--- src/rtl/wb_arbiter.sv ---
// wb_arbiter: round-robin writeback arbiter with epoch filtering, optional branch priority via WB_ARB_BRANCH_PRIO_EN
package wb_arbiter_pkg;
  typedef struct packed {
    logic [5:0]  rob_idx;
    logic [1:0]  epoch;
    logic        is_branch;
    logic        mispredict;
    logic [21:0] data;
  } fu_wb_t;
endpackage

module wb_arbiter
  import wb_arbiter_pkg::*;
#(
  parameter int NUM_REQ = 4,
  parameter int REQ_W   = $clog2(NUM_REQ)
) (
  input  logic               clk,
  input  logic               rst,
  input  logic [NUM_REQ-1:0] fu_valid,
  output logic [NUM_REQ-1:0] fu_ready,
  input  fu_wb_t             fu_pkt [NUM_REQ],
  input  logic [1:0]         global_epoch,
  input  logic               flush_valid,
  output logic               wb_valid,
  input  logic               wb_ready,
  output fu_wb_t             wb_pkt,
  output logic [REQ_W-1:0]   grant_idx
);
  logic               r_wb_valid;
  fu_wb_t             r_wb_pkt;
  logic [REQ_W-1:0]   r_grant_idx;
  logic [REQ_W-1:0]   r_rr_ptr;
  logic [NUM_REQ-1:0] w_live;
  logic [NUM_REQ-1:0] w_stale;
  logic [NUM_REQ-1:0] w_cand;
  logic [NUM_REQ-1:0] w_onehot;
  logic               w_load_en;
  logic               w_found;
  logic [REQ_W-1:0]   w_gnt;
  int                 w_j;

  // classify requesters as live or stale against the current epoch
  always_comb begin
    w_live  = '0;
    w_stale = '0;
    for (int i = 0; i < NUM_REQ; i++) begin
      w_live[i]  = fu_valid[i] && (fu_pkt[i].epoch == global_epoch);
      w_stale[i] = fu_valid[i] && (fu_pkt[i].epoch != global_epoch);
    end
  end

`ifdef WB_ARB_BRANCH_PRIO_EN
  logic [NUM_REQ-1:0] w_br;
  // mispredicting branches pre-empt everything else when any are live
  always_comb begin
    w_br = '0;
    for (int i = 0; i < NUM_REQ; i++)
      w_br[i] = w_live[i] && fu_pkt[i].is_branch && fu_pkt[i].mispredict;
    w_cand = |w_br ? w_br : w_live;
  end
`else
  assign w_cand = w_live;
`endif

  // first candidate at or after the round-robin pointer, wrapping
  always_comb begin
    w_found = 1'b0;
    w_gnt   = '0;
    w_j     = 0;
    for (int k = 0; k < NUM_REQ; k++) begin
      w_j = int'(r_rr_ptr) + k;
      w_j = (w_j >= NUM_REQ) ? w_j - NUM_REQ : w_j;
      if (!w_found && w_cand[w_j]) begin
        w_found = 1'b1;
        w_gnt   = REQ_W'(w_j);
      end
    end
  end

  // a stale held packet frees the register just like a consume
  assign w_load_en = !r_wb_valid || wb_ready || (r_wb_pkt.epoch != global_epoch);
  assign w_onehot  = NUM_REQ'(1) << w_gnt;
  assign fu_ready  = (rst || flush_valid) ? '0 :
                     (w_stale | ((w_load_en && w_found) ? w_onehot : '0));

  // output register and round-robin pointer
  always_ff @(posedge clk or posedge rst) begin
    if (rst) begin
      r_wb_valid  <= 1'b0;
      r_wb_pkt    <= '0;
      r_grant_idx <= '0;
      r_rr_ptr    <= '0;
    end else if (flush_valid) begin
      r_wb_valid <= 1'b0;
      r_rr_ptr   <= '0;
    end else if (w_load_en) begin
      r_wb_valid <= w_found;
      if (w_found) begin
        r_wb_pkt    <= fu_pkt[w_gnt];
        r_grant_idx <= w_gnt;
        r_rr_ptr    <= (w_gnt == REQ_W'(NUM_REQ - 1)) ? '0 : w_gnt + REQ_W'(1);
      end
    end
  end

  assign wb_valid  = r_wb_valid;
  assign wb_pkt    = r_wb_pkt;
  assign grant_idx = r_grant_idx;
endmodule

--- config.mk ---
export PLATFORM = asap7
export DESIGN_NAME = wb_arbiter
export DESIGN_NICKNAME = d
export VERILOG_FILES = /design/src/rtl/wb_arbiter.sv
export SDC_FILE = /design/constraint.sdc
export NUM_CORES = 1
export LEC_CHECK = 0
export BUFFER_PORTS_ARGS = -buffer_cell BUFx2_ASAP7_75t_R
export CORE_ASPECT_RATIO = 1.25
export CORE_MARGIN = 2
export CORE_UTILIZATION = 45
export CORNER = TC
export CTS_BUF_LIST = BUFx4_ASAP7_75t_R BUFx8_ASAP7_75t_R BUFx16f_ASAP7_75t_R
export CTS_CLUSTER_SIZE = 28
export DETAILED_ROUTE_END_ITERATION = 10
export GPL_ROUTABILITY_DRIVEN = 0
export PLACE_DENSITY = 0.84
export SYNTH_ARGS = -nofsm -noshare
export SYNTH_HDL_FRONTEND = slang
export SYNTH_SLANG_ARGS = --single-unit
--- constraint.sdc ---
# times in ps, capacitances in fF
create_clock -name clk -period 593 [get_ports clk]
set_input_delay 29.65 -clock clk [delete_from_list [all_inputs] [get_ports clk]]
set_output_delay 29.65 -clock clk [all_outputs]
set_load 2 [all_outputs]
# ---- Word-level counts from Yosys, hierarchy flattened
# Index checks and enable logic that the tools add are counted.
dict set report word_totals {
  reg_bits 37
  in_bits 138
  output_inout_bits 39
  elab_cells 97
}
dict set report classes {
  add_sub_neg 8
  order_cmp 9
  eq_ne 10
  shifts 1
  muxes 35
  n_bitwise 3
  n_reduce_logical 23
}
# op count
set ops {}
lappend ops {{$mux W32} 6}
lappend ops {{$lt A32 B4 Y1 const B} 4}
lappend ops {{$bmux W32 S2} 1}
lappend ops {{$mux W2} 8}
lappend ops {{$mux W1} 14}
lappend ops {{$ge A3 B3 Y1 const B} 4}
lappend ops {{$logic_and A1 B1 Y1} 12}
lappend ops {{$sub A3 B3 Y4 const B} 3}
lappend ops {{$ne A2 B2 Y1} 5}
lappend ops {{$bmux W1 S2} 4}
lappend ops {{$eq A2 B2 Y1} 4}
lappend ops {{$mux W4} 2}
lappend ops {{$add A2 B2 Y3 const B} 2}
lappend ops {{$logic_not A1 Y1} 4}
lappend ops {{$or A4 B4 Y4} 1}
lappend ops {{$reduce_bool A2 Y1} 2}
lappend ops {{$shl A1 B2 Y4 const A} 1}
lappend ops {{$sub A2 B3 Y4 const B} 1}
lappend ops {{$add A2 B1 Y3 const B} 1}
lappend ops {{$ge A2 B3 Y1 const B} 1}
lappend ops {{$logic_or A1 B1 Y1} 3}
lappend ops {{$not A2 Y3} 1}
lappend ops {{$reduce_and A3 Y1} 1}
lappend ops {{$add A2 B1 Y2 const B} 1}
lappend ops {{other kinds (3)} 3}

# ---- Longest topological paths before layout
# Gate-level depths: netlist of the first run.
dict set report depth {
  depth_word 20
  depth_mapped 8
  mapped_depth_nobuf 6
}

# ---- Least setup slack after synthesis of the first run
# Ideal clock, no wire load.
dict set report synth_path {
  path_type {register to register}
  from {reg r_wb_pkt, in the netlist wb_pkt[25]}
  to {reg r_wb_pkt, in the netlist wb_pkt[2]}
  setup_ps 20.8
  arrival_ps 283.7
  required_time_ps 572.2
  slack_ps 288.5
  path_stages_with_launch 8
  n_path_buf 1
  period_less_slack_ps 304.5
  cell_sequence {DFFASRHQNx1 XNOR2x2 OR4x1 OA31x2 NAND2x1 OR2x2 BUFx2 OA222x2}
}
dict set report synth_between {
  elab_chain_len 3
}
# item line_no
set synth_lines {}
lappend synth_lines {{from (decl)} 31} ;# fu_wb_t r_wb_pkt;
lappend synth_lines {{from (signal assigned)} 100} ;# r_wb_pkt <= fu_pkt[w_gnt];
lappend synth_lines {{$ne A2 B2 Y1} 82} ;# assign w_load_en = !r_wb_valid || wb_ready || (r_wb_pkt.epoch != global_epoch);
lappend synth_lines {{$logic_or A1 B1 Y1} 82}
lappend synth_lines {{$reduce_and A3 Y1 (no source line)} n/a}
# No other way between the ends.
# A chain may end at the register's enable or synchronous reset.

# ---- Final worst setup path of the first run
dict set report layout_path {
  from {reg r_rr_ptr[0]}
  to {out fu_ready[0]}
}
dict set report layout_between {
  elab_chain_len 19
  word_cells_on_any_way 46
  classes_between {add/sub: 7; order compare: 4; shift: 1; mux: 26; bitwise: 1; reduce/logical: 7}
}
# item line_no
set layout_lines {}
lappend layout_lines {{from (decl)} 33} ;# logic [REQ_W-1:0] r_rr_ptr;
lappend layout_lines {{from (signal assigned)} 102} ;# r_rr_ptr <= (w_gnt == REQ_W'(NUM_REQ - 1)) ? '0 : w_gnt + REQ_W'(1);
lappend layout_lines {{parallel branches: the longest is 16 deep, another holds $sub A3 B3 Y4} n/a}
lappend layout_lines {{$mux W4 *} 85} ;# (w_stale | ((w_load_en && w_found) ? w_onehot : '0));
lappend layout_lines {{$or A4 B4 Y4 *} 85}
lappend layout_lines {{$mux W4 *} 84} ;# assign fu_ready = (rst || flush_valid) ? '0 :
lappend layout_lines {{to (decl)} 21} ;# output logic [NUM_REQ-1:0] fu_ready,
# Mark *: on every way between the ends. The select of a mux whose other input is x is not followed.

==> impl_metrics.py, run 1 <==
metrics = {
    "outcome": {
        "status": "complete, no violations",
    },
    "sta": {
        "period_share": 0.712,
        "max_slew.worst_pin.slew_ps": 196,
        "fin_skew_ps": 3.36,
        "setup_tns_ps": 0,
        "rsz0062_at_grt": "false",
        "drv_slew": 0,
        "worst_slack_ps": 171,
        "fmax_mhz": 2370,
        "hold_viol_final": 0,
        "setup_viol": 0,
        "post-route-min-period_ps": 422,
        "slew_headroom": 0.387,
    },
    "logic_synthesis": {
        "synth_cell_types": 37,
        "synth_seq_cells": 37,
        "synthTopCellsByCount": "OA21x2 (67), AO221x1 (64), INVx1 (44)",
        "ys_top_cells_by_area": "DFFASRHQNx1 (29%), AO221x1 (19%), OA21x2 (14%), OA222x2 (12%), INVx1 (4.0%)",
        "yosysMostFrequentCell": "OA21x2",
        "async_reset_ff_frac": 1.00,
        "synth.yosys.seq_area_share": 0.288,
        "synth_top_area_share": 0.288,
        "synth_top_area_cell": "DFFASRHQNx1",
        "synth_area_um2": 48.7,
        "postSynthCellCount": 342,
        "synth-warning-count": 1,
        "synthFlopType": "DFFASRHQNx1",
        "avgSynthCellArea_um2": 0.142,
    },
    "global_routing": {
        "grt_use_m3": 0.162,
        "grt.overflow.total": 0,
        "top_usage_layer": "M2",
        "grt_max_degree": 67,
        "grt_util_m2": 0.177,
        "grt_use_m4": 0.0425,
        "grt_pass1_vias": 4375,
        "grt_util_all_layers": 0.0886,
        "grt_pass1_wl_mm": 2.38,
    },
    "floorplan": {
        "initial_utilization": 0.465,
        "die-area_um2": 208,
        "die_w_um": 13.3,
        "core-area_um2": 105,
        "rows": 42,
        "ioPinCount": 177,
        "fp.dieH_um": 15.6,
    },
    "cts": {
        "cts.clk_slew.worst_paths_ps": 23,
        "cts_tree": "done",
        "root_buffer": "BUFx4",
        "cts_resized": 0,
        "clock_latency_ps": 56,
        "clockBufferDepth": 2,
        "cts_buffers": 5,
        "cts_htree_levels": 2,
        "cts_num_sinks": 37,
    },
    "setup_path": {
        "r2r-start": "wb_pkt[24]$_DFFE_PP0P_",
        "path_cells": "AOI22x1 -> AOI22x1 -> BUFx3 -> AO32x1 -> AND2x2 -> BUFx2",
        "crit_type": "register to output port",
        "crit_family": "compound AO/OA/AOI/OAI gates",
        "critical_path.max_fanout": 30,
        "end_kind": "output port",
        "slowest_delay_ps": 93,
        "critPathBufInv": 2,
        "crit_path_start_kind": "register",
        "startpoint": "r_rr_ptr[0]$_DFFE_PP0P_",
        "crit_top_cell": "AOI22x1",
        "required_ps": 563,
        "crit_slowest_cell": "AOI22x1",
        "cp.arrival_ps": 393,
    },
    "pwr": {
        "power.share.clock": 0.127,
        "pwr_density_cell_nw_per_um2": 6260,
        "swShare": 0.364,
        "share_comb_of_total_power": 0.559,
        "power.leakage_nw": 41.6,
        "p_int_w": 0.000250,
        "peakVddDrop_v": 0.00240,
        "finalPower_w": 0.000393,
        "power.switching_w": 0.000143,
        "p_seq_frac": 0.314,
    },
    "finish": {
        "drive_gt1_frac": 0.589,
        "diodes": 0,
        "synthToLayoutAreaGrowth_pct": 28.9,
        "nets": 662,
    },
    "detailed_routing": {
        "drt-vias-per-instance": 8.01,
        "detail-route-antenna-nets": 0,
        "drc": 0,
        "drt_iter0_drc": 326,
        "wirelength_mm": 1.61,
        "wire_per_inst_um": 2.64,
        "num_vias": 4878,
        "dr.pass1.iters": 4,
    },
    "placed_design": {
        "portBuffers": 176,
        "dp_slack_ps": 178,
        "post-dp-hpwl_mm": 1.21,
    },
    "job": {
        "maxCapViolCount": 0,
    },
    "hold_path": {
        "min_path_type": "input pin to async pin",
    },
}
[power by group through the flow]
stage | Sequential (W) | Combinational [W] | Clock, W
after floorplan | 0.000124 | 0.000167 | 0
after global routing | 0.000125 | 0.000230 | 0.0000525
after detailed placement | 0.000125 | 0.000220 | 0
final | 0.000123 | 0.000220 | 0.0000498
after global placement | 0.000125 | 0.000217 | 0
after CTS | 0.000123 | 0.000221 | 0.0000502
[placed cells by master, fill, tap and decap left out, types with 3 or more instances in the layout]
cell,n
OA222x2,32
OR3x1,3
AO221x1,64
BUFx3,5
OA21x2,67
DFFASRHQNx1,37
NAND2x1,4
XNOR2x2,4
BUFx2,178
AND2x2,3
INVx1,44
AO21x1,4
XNOR2x1,7
AND2x4,3
BUFx4,6
TIEHIx1,37
[logic make-up after synthesis]
kind of cell | Yosys count | synth area share
compound gates | 180 | 0.493
buf+inv | 88 | 0.126
flops | 37 | 0.288
simple gates | 25 | 0.0530
xor+xnor | 11 | 0.0383
other cells | 1 | 0.000898
[registers in the layout, summed over array words and instances (netlist names)]
name and flops:
r_rr_ptr 2, wb_pkt 32, wb_valid 1, grant_idx 2
[stage by stage]
step / cells / instance area, µm² / util / hold WS [ps]
3_3_place_gp: 599 / 61.7 / 0.590 / 52.9
6_report: 609 / 62.8 / 0.599 / 15.6
2_1_floorplan: 378 / 50.3 / - / 24.3
5_1_grt: 609 / 62.8 / 0.599 / 14.8
3_5_place_dp: 599 / 61.7 / 0.590 / 54.7
4_1_cts: 609 / 62.8 / 0.599 / 15.2
[worst paths after layout]
| path | to | slack (ps) | depth (start not counted) |
|---|---|---|---|
| min reg2reg | grant_idx[0]$_DFFE_PP0P_ | 71 | 2 |
| min | wb_pkt[28]$_DFFE_PP0P_ | 16 | 3 |
| max in group asynchronous | wb_pkt[6]$_DFFE_PP0P_ | 538 | 3 |
| max reg2reg | wb_pkt[19]$_DFFE_PP0P_ | 196 | 6 |
| min in group clk | wb_valid$_DFFE_PP0P_ | 17 | 4 |
| max | fu_ready[0] | 171 | 6 |
[worst register-to-register path, stage by stage, from the launching register on]
cell,delay [ps]
DFFASRHQNx1,68
XNOR2x2,41
OR4x1,43
OA31x2,44
AND2x4,44
NAND2x2,74
OA222x2,67
[layer usage]
layer	share of wire	routed length, µm
M2	0.29	471
M3	0.44	706
M4	0.16	253
M5	0.11	173
M6	0	0
M7	0	0
[final cells by class]
cell class	instances	area, µm²
Fill cell	589	42.0
Clock buffer	7	0.787
Sequential cell	37	14.0
Clock inverter	1	0.0729
Multi-Input combinational cell	216	28.5
Tap cell	84	2.45
Inverter	44	1.92
Timing Repair Buffer	183	13.4
Tie cell	37	1.62
[what timing repair did]
action                    in CTS  in global routing
hold buffers                   2                  0
setup buffers                  0                  0
hold endpoints to repair       1                  0
(Power assumes the default switching activity.)
==> run 2, diff against run 1 <==
- PLACE_DENSITY: 0.84 -> 0.87
- clock period: 593 -> 364 ps (I/O delays scaled with it)
==> run 2 against run 1 <==
  * Non-clock buffer count up 8
  * First-iteration DRC count up 6.7%
  * Utilization up 0.47 points
  * Die area unchanged
  * Sequential share of layout area down 0.18 points
  * Via count up 1.1%
  * Cell count up 0.99%
  * Critical path type is now register to register
  * Worst hold slack worse by 13 ps
  * Largest power group unchanged
  * Critical path depth unchanged
  * Register-to-register slack worse by 180 ps
  * Clock power up 26%
  * Sequential cell count unchanged
==> impl_metrics.py, run 2 (synthesis gave the netlist of run 1 again) <==
metrics = {
    "cts": {
        "clock_latency_ps": 54,
        "cts_num_sinks": 37,
        "cts.clk_slew.worst_paths_ps": 21,
        "cts_tree": "done",
        "postCtsSetupRepairBufs": 0,
        "clockBufferDepth": 2,
        "cts_buffers": 5,
        "cts_htree_levels": 2,
        "root_buffer": "BUFx4",
    },
    "setup_path": {
        "crit_path_start_kind": "register",
        "crit_end": "wb_pkt[21]$_DFFE_PP0P_",
        "cp.arrival_ps": 389,
        "critical_path.max_fanout": 32,
        "crit_type": "register to register",
        "end_kind": "register",
        "r2r-start": "wb_pkt[24]$_DFFE_PP0P_",
        "rr_worst_depth": 6,
        "startpoint": "wb_pkt[24]$_DFFE_PP0P_",
        "required_ps": 402,
        "r2r_setup_slack_ps": 13,
        "worstReg2RegEnd": "wb_pkt[21]$_DFFE_PP0P_",
    },
    "detailed_routing": {
        "drc": 0,
        "wl_m3_um": 750,
        "wirelength_mm": 1.65,
        "num_vias": 4933,
        "drt-vias-per-instance": 8.02,
        "detail-route-antenna-nets": 0,
        "route.m4.wl_um": 284,
        "wl_m2_um": 451,
        "dr.pass1.iters": 5,
        "highest_layer": "M5",
        "wire_per_inst_um": 2.68,
        "drt_iter0_drc": 348,
    },
    "floorplan": {
        "initial_utilization": 0.465,
        "die_w_um": 13.3,
        "core-area_um2": 105,
        "ioPinCount": 177,
        "die-area_um2": 208,
        "fp.dieH_um": 15.6,
        "rows": 42,
    },
    "sta": {
        "post-route-min-period_ps": 351,
        "slew_headroom": 0.537,
        "period_share": 0.964,
        "worst_slack_ps": 13.2,
        "fmax_mhz": 2850,
        "fin_skew_ps": 2.92,
        "setup_tns_ps": 0,
        "hold_viol_final": 0,
        "setup_viol": 0,
        "max_slew.worst_pin.slew_ps": 148,
        "rsz0062_at_grt": "false",
        "drv_slew": 0,
    },
    "placed_design": {
        "dp_slack_ps": 19.9,
        "post-dp-hpwl_mm": 1.27,
        "portBuffers": 176,
    },
    "job": {
        "maxCapViolCount": 0,
    },
    "finish": {
        "utilization": 0.604,
        "largest_reg_flops": 32,
        "synthToLayoutAreaGrowth_pct": 29.9,
        "final_cell_mix": "BUFx2 (179), OA21x2 (67), AO221x1 (64)",
        "diodes": 0,
        "nets": 670,
        "drive_gt1_frac": 0.595,
        "layout_commonest_cell": "BUFx2",
    },
    "outcome": {
        "status": "complete, no violations",
    },
    "global_routing": {
        "grt_max_degree": 39,
        "grt_pass1_vias": 4503,
        "grt_pass1_wl_mm": 2.45,
        "grt_util_all_layers": 0.0909,
        "grt.overflow.total": 0,
    },
    "hold_path": {
        "min_path_type": "input pin to async pin",
    },
    "pwr": {
        "pwr_density_cell_nw_per_um2": 9940,
        "power.leakage_nw": 42.6,
        "peakVddDrop_v": 0.00356,
    },
}
-- run 2: cell types whose count changed in the layout (fill, tap and decap cells not counted) --
cell / previous run / this run
BUFx2: 178 / 179
BUFx3: 5 / 10
BUFx4: 6 / 5
BUFx4f: 0 / 1
BUFx6f: 0 / 1
BUFx8: 1 / 0
INVx1: 44 / 43
INVx2: 0 / 2
INVx3: 1 / 0
-- run 2: repair_timing --
action                                  CTS  global route
gates resized for setup                   0             2
endpoints found under the setup margin    0             2
hold endpoints to repair                  1             0
hold buffers                              3             0
-- run 2: through the flow --
step | cells | area [µm²] | power (W) | hold slack, ps
after floorplan | 378 | 50.3 | 0.000475 | 12.8
after global routing | 615 | 63.2 | 0.000652 | 5.65
after global placement | 606 | 62.4 | 0.000563 | 41.1
after detailed placement | 606 | 62.4 | 0.000569 | 41.4
final | 615 | 63.2 | 0.000629 | 2.72
after CTS | 615 | 63.2 | 0.000632 | 2.12
-- run 2: critical path: stages (launching register included) --
cell and delay, ps:
DFFASRHQNx1 65, XNOR2x2 40, OR4x1 43, OA31x2 44, NAND2x1 18, OR2x2 65
OA222x2 52
-- run 2: routing by layer --
layer | vias up | GRT usage
M7 | - | 0
M6 | 0 | 0
M5 | 0 | 0.0495
M4 | 141 | 0.0470
M3 | 616 | 0.177
M2 | 2472 | 0.174
M1 | 1704 | -
-- run 2: final cells by class --
| type | count | area, µm² |
|---|---|---|
| Tap cell | 84 | 2.45 |
| Sequential cell | 37 | 14.0 |
| Clock buffer | 5 | 0.510 |
| Clock inverter | 1 | 0.0583 |
| Fill cell | 553 | 41.5 |
| Inverter | 44 | 1.94 |
| Multi-Input combinational cell | 216 | 28.5 |
| Timing Repair Buffer | 191 | 14.2 |
| Tie cell | 37 | 1.62 |
-- run 2: power by group --
| part | internal (W) | switching [W] |
|---|---|---|
| registers | 0.000185 | 0.0000158 |
| clock network | 0.0000257 | 0.0000372 |
| logic | 0.000186 | 0.000179 |
-- run 2: worst min-delay path by stage --
stage                           start                  endpoint  slack, ps  cells after the start
after floorplan           flush_valid      wb_valid$_DFFE_PP0P_         13                      1
after global placement    flush_valid      wb_valid$_DFFE_PP0P_         41                      2
after detailed placement  flush_valid      wb_valid$_DFFE_PP0P_         41                      2
after CTS                         rst     wb_pkt[0]$_DFFE_PP0P_          2                      2
after global routing              rst  grant_idx[0]$_DFFE_PP0P_          6                      2
final                             rst     wb_pkt[0]$_DFFE_PP0P_          3                      2
==> run 3, diff against run 2 <==
- ABC_AREA: default -> 1
- BUFFER_PORTS_ARGS: -buffer_cell BUFx2_ASAP7_75t_R -> -buffer_cell BUFx4_ASAP7_75t_R
- PLACE_DENSITY: 0.87 -> 0.81
- clock period: 364 -> 440 ps (I/O delays scaled with it)
==> run 3 against run 2 <==
  * Global-route usage is 0.55 points lower
  * Cell count rose by 40%
  * Non-clock buffer count increased by 34
  * Wire length up 9.0%
  * Final area up 38%
  * Worst hold slack improved by 5.4 ps
  * Clock skew increased by 0.51 ps
  * Critical path depth up 7
  * First-iteration DRC count fell by 71%
  * Via count increased by 10%
  * Highest routed layer unchanged
==> impl_metrics.py, run 3 <==
metrics = {
    "outcome": {
        "status": "complete, no violations",
    },
    "job": {
        "maxCapViolCount": 0,
    },
    "finish": {
        "drive_gt1_frac": 0.353,
        "nets": 900,
        "layout_commonest_cell": "BUFx4",
        "synthToLayoutAreaGrowth_pct": 40.1,
        "largest_reg_flops": 32,
        "final_cell_mix": "BUFx4 (183), NAND2x1 (107), INVx1 (73)",
        "n_fill_cell": 709,
        "diodes": 0,
        "stdcell_count": 859,
    },
    "sta": {
        "setup_tns_ps": 0,
        "holdWs_ps": 8.08,
        "post-route-min-period_ps": 423,
        "rsz0062_at_grt": "false",
        "slew_headroom": 0.444,
        "period_share": 0.961,
        "hold_viol_final": 0,
        "fmax_mhz": 2370,
        "drv_slew": 0,
        "fin_skew_ps": 3.43,
        "max_slew.worst_pin.slew_ps": 178,
        "setup_viol": 0,
    },
    "logic_synthesis": {
        "synth_top_area_share": 0.225,
        "synthTopCellsByCount": "NAND2x1 (107), INVx1 (74), OAI21x1 (68)",
        "synth-simple-area-share": 0.348,
        "yosysMostFrequentCell": "NAND2x1",
        "synth_xor_area_frac": 0.0515,
        "synth_top_area_cell": "DFFASRHQNx1",
        "synthFlopType": "DFFASRHQNx1",
        "synth_area_um2": 62.3,
        "synth-warning-count": 1,
        "synth_comb_area_leader": "simple AND/OR/NAND/NOR gates",
        "avgSynthCellArea_um2": 0.118,
        "async_reset_ff_frac": 1.00,
        "synth_compound_area_frac": 0.276,
        "synthAdderAreaFrac": 0,
        "synth.yosys.seq_area_share": 0.225,
        "synth_seq_cells": 37,
        "postSynthCellCount": 526,
        "synth_cell_types": 25,
        "ys_top_cells_by_area": "DFFASRHQNx1 (23%), NAND2x1 (15%), OAI21x1 (13%), NOR2x1 (8.3%), NAND3x1 (7.2%)",
    },
    "cts": {
        "cts_tree": "done",
        "clockBufferDepth": 2,
        "cts_htree_levels": 2,
        "cts_buffers": 5,
        "cts.clk_slew.worst_paths_ps": 26,
        "clock_latency_ps": 56,
        "cts_num_sinks": 37,
        "root_buffer": "BUFx4",
    },
    "placed_design": {
        "dp_cells": 816,
        "portBuffers": 176,
        "post-dp-hpwl_mm": 1.46,
    },
    "setup_path": {
        "end_kind": "output port",
        "cp.arrival_ps": 401,
        "r2r_setup_slack_ps": 36,
        "crit_path_start_kind": "register",
        "crit_type": "register to output port",
        "required_ps": 418,
        "critical_path.max_fanout": 5,
    },
    "floorplan": {
        "initial_utilization": 0.461,
        "rows": 48,
        "ioPinCount": 177,
        "fp.dieH_um": 17.2,
        "core-area_um2": 135,
        "die-area_um2": 249,
        "die_w_um": 14.5,
    },
    "detailed_routing": {
        "wire_per_inst_um": 2.10,
        "drt-vias-per-instance": 6.33,
        "wl_m3_um": 890,
        "detail-route-antenna-nets": 0,
        "drt_iter0_drc": 101,
        "drc": 0,
        "num_vias": 5438,
        "wl_m2_um": 547,
        "wirelength_mm": 1.80,
        "dr.pass1.iters": 3,
        "route.m4.wl_um": 206,
    },
    "hold_path": {
        "min_path_type": "input pin to register",
    },
    "global_routing": {
        "grt_pass1_vias": 5386,
        "grt_max_degree": 38,
        "grt.overflow.total": 0,
        "grt_util_all_layers": 0.0854,
        "grt_pass1_wl_mm": 2.78,
    },
}
run 3: worst paths after layout:
check | from | to | cells after the start
max in group asynchronous | rst | grant_idx[0]$_DFFE_PP0P_ | 3
max reg2reg | r_rr_ptr[0]$_DFFE_PP0P_ | wb_pkt[23]$_DFFE_PP0P_ | 12
min | fu_pkt[118] | wb_pkt[22]$_DFFE_PP0P_ | 5
min in group asynchronous | rst | wb_pkt[29]$_DFFE_PP0P_ | 3
max | r_rr_ptr[0]$_DFFE_PP0P_ | fu_ready[0] | 13
min reg2reg | grant_idx[0]$_DFFE_PP0P_ | grant_idx[0]$_DFFE_PP0P_ | 1
run 3: metrics by stage:
stage	util	cell area, µm²	worst slack (ps)
after global routing	0.646	87.3	0.332
after detailed placement	0.619	83.6	46.7
after global placement	0.619	83.6	50.6
after floorplan	-	63.9	72.8
after CTS	0.642	86.7	1.47
final	0.646	87.3	17.3
run 3: layer usage:
layer	track usage	share of wire
M4	0.0342	0.11
M3	0.177	0.49
M2	0.159	0.30
M7	0	0
M6	0	0
M5	0.0459	0.086
run 3: cell type report:
cell class | count | area (µm²) | share of cell area
Multi-Input combinational cell | 378 | 42.1 | 0.482
Timing Repair Buffer | 225 | 22.5 | 0.258
Sequential cell | 37 | 14.0 | 0.161
Inverter | 77 | 3.44 | 0.0394
Tap cell | 96 | 2.80 | 0.0321
Tie cell | 37 | 1.62 | 0.0185
Clock buffer | 5 | 0.510 | 0.00585
Clock inverter | 3 | 0.262 | 0.00301
Timing Repair inverter | 1 | 0.0583 | 0.000668
run 3: kinds of logic (layout without fill, tap and decap cells):
family                 Yosys count  count (layout)
AND/OR/NAND/NOR                217             217
AO/OA/AOI/OAI                  141             141
buffers and inverters          110             311
flip-flops                      37              37
XOR/XNOR                        20              20
other                            1              37
run 3: repair_timing:
action | CTS | global route
cloned | 3 | 1
setup endpoints to repair | 4 | 4
hold buffers | 19 | 0
gates resized for setup | 8 | 0
pin swaps | 2 | 1
endpoints found under the hold margin | 19 | 0
setup buffers | 6 | 6
run 3: critical path, stage by stage (launching register included):
cell	delay, ps
DFFASRHQNx1	65
BUFx3	29
BUFx6f	23
OAI21x1	15
NAND2x1	16
NAND2x1	23
OAI21x1	24
NAND2x2	17
OAI21x1	20
BUFx10	29
AND2x2	25
NAND2x1	14
AOI21x1	10
BUFx4	30
Power of run 3 is left out: the tool's default activity adds up to more than one toggle a clock period on the data nets, which glitch-free logic cannot reach.
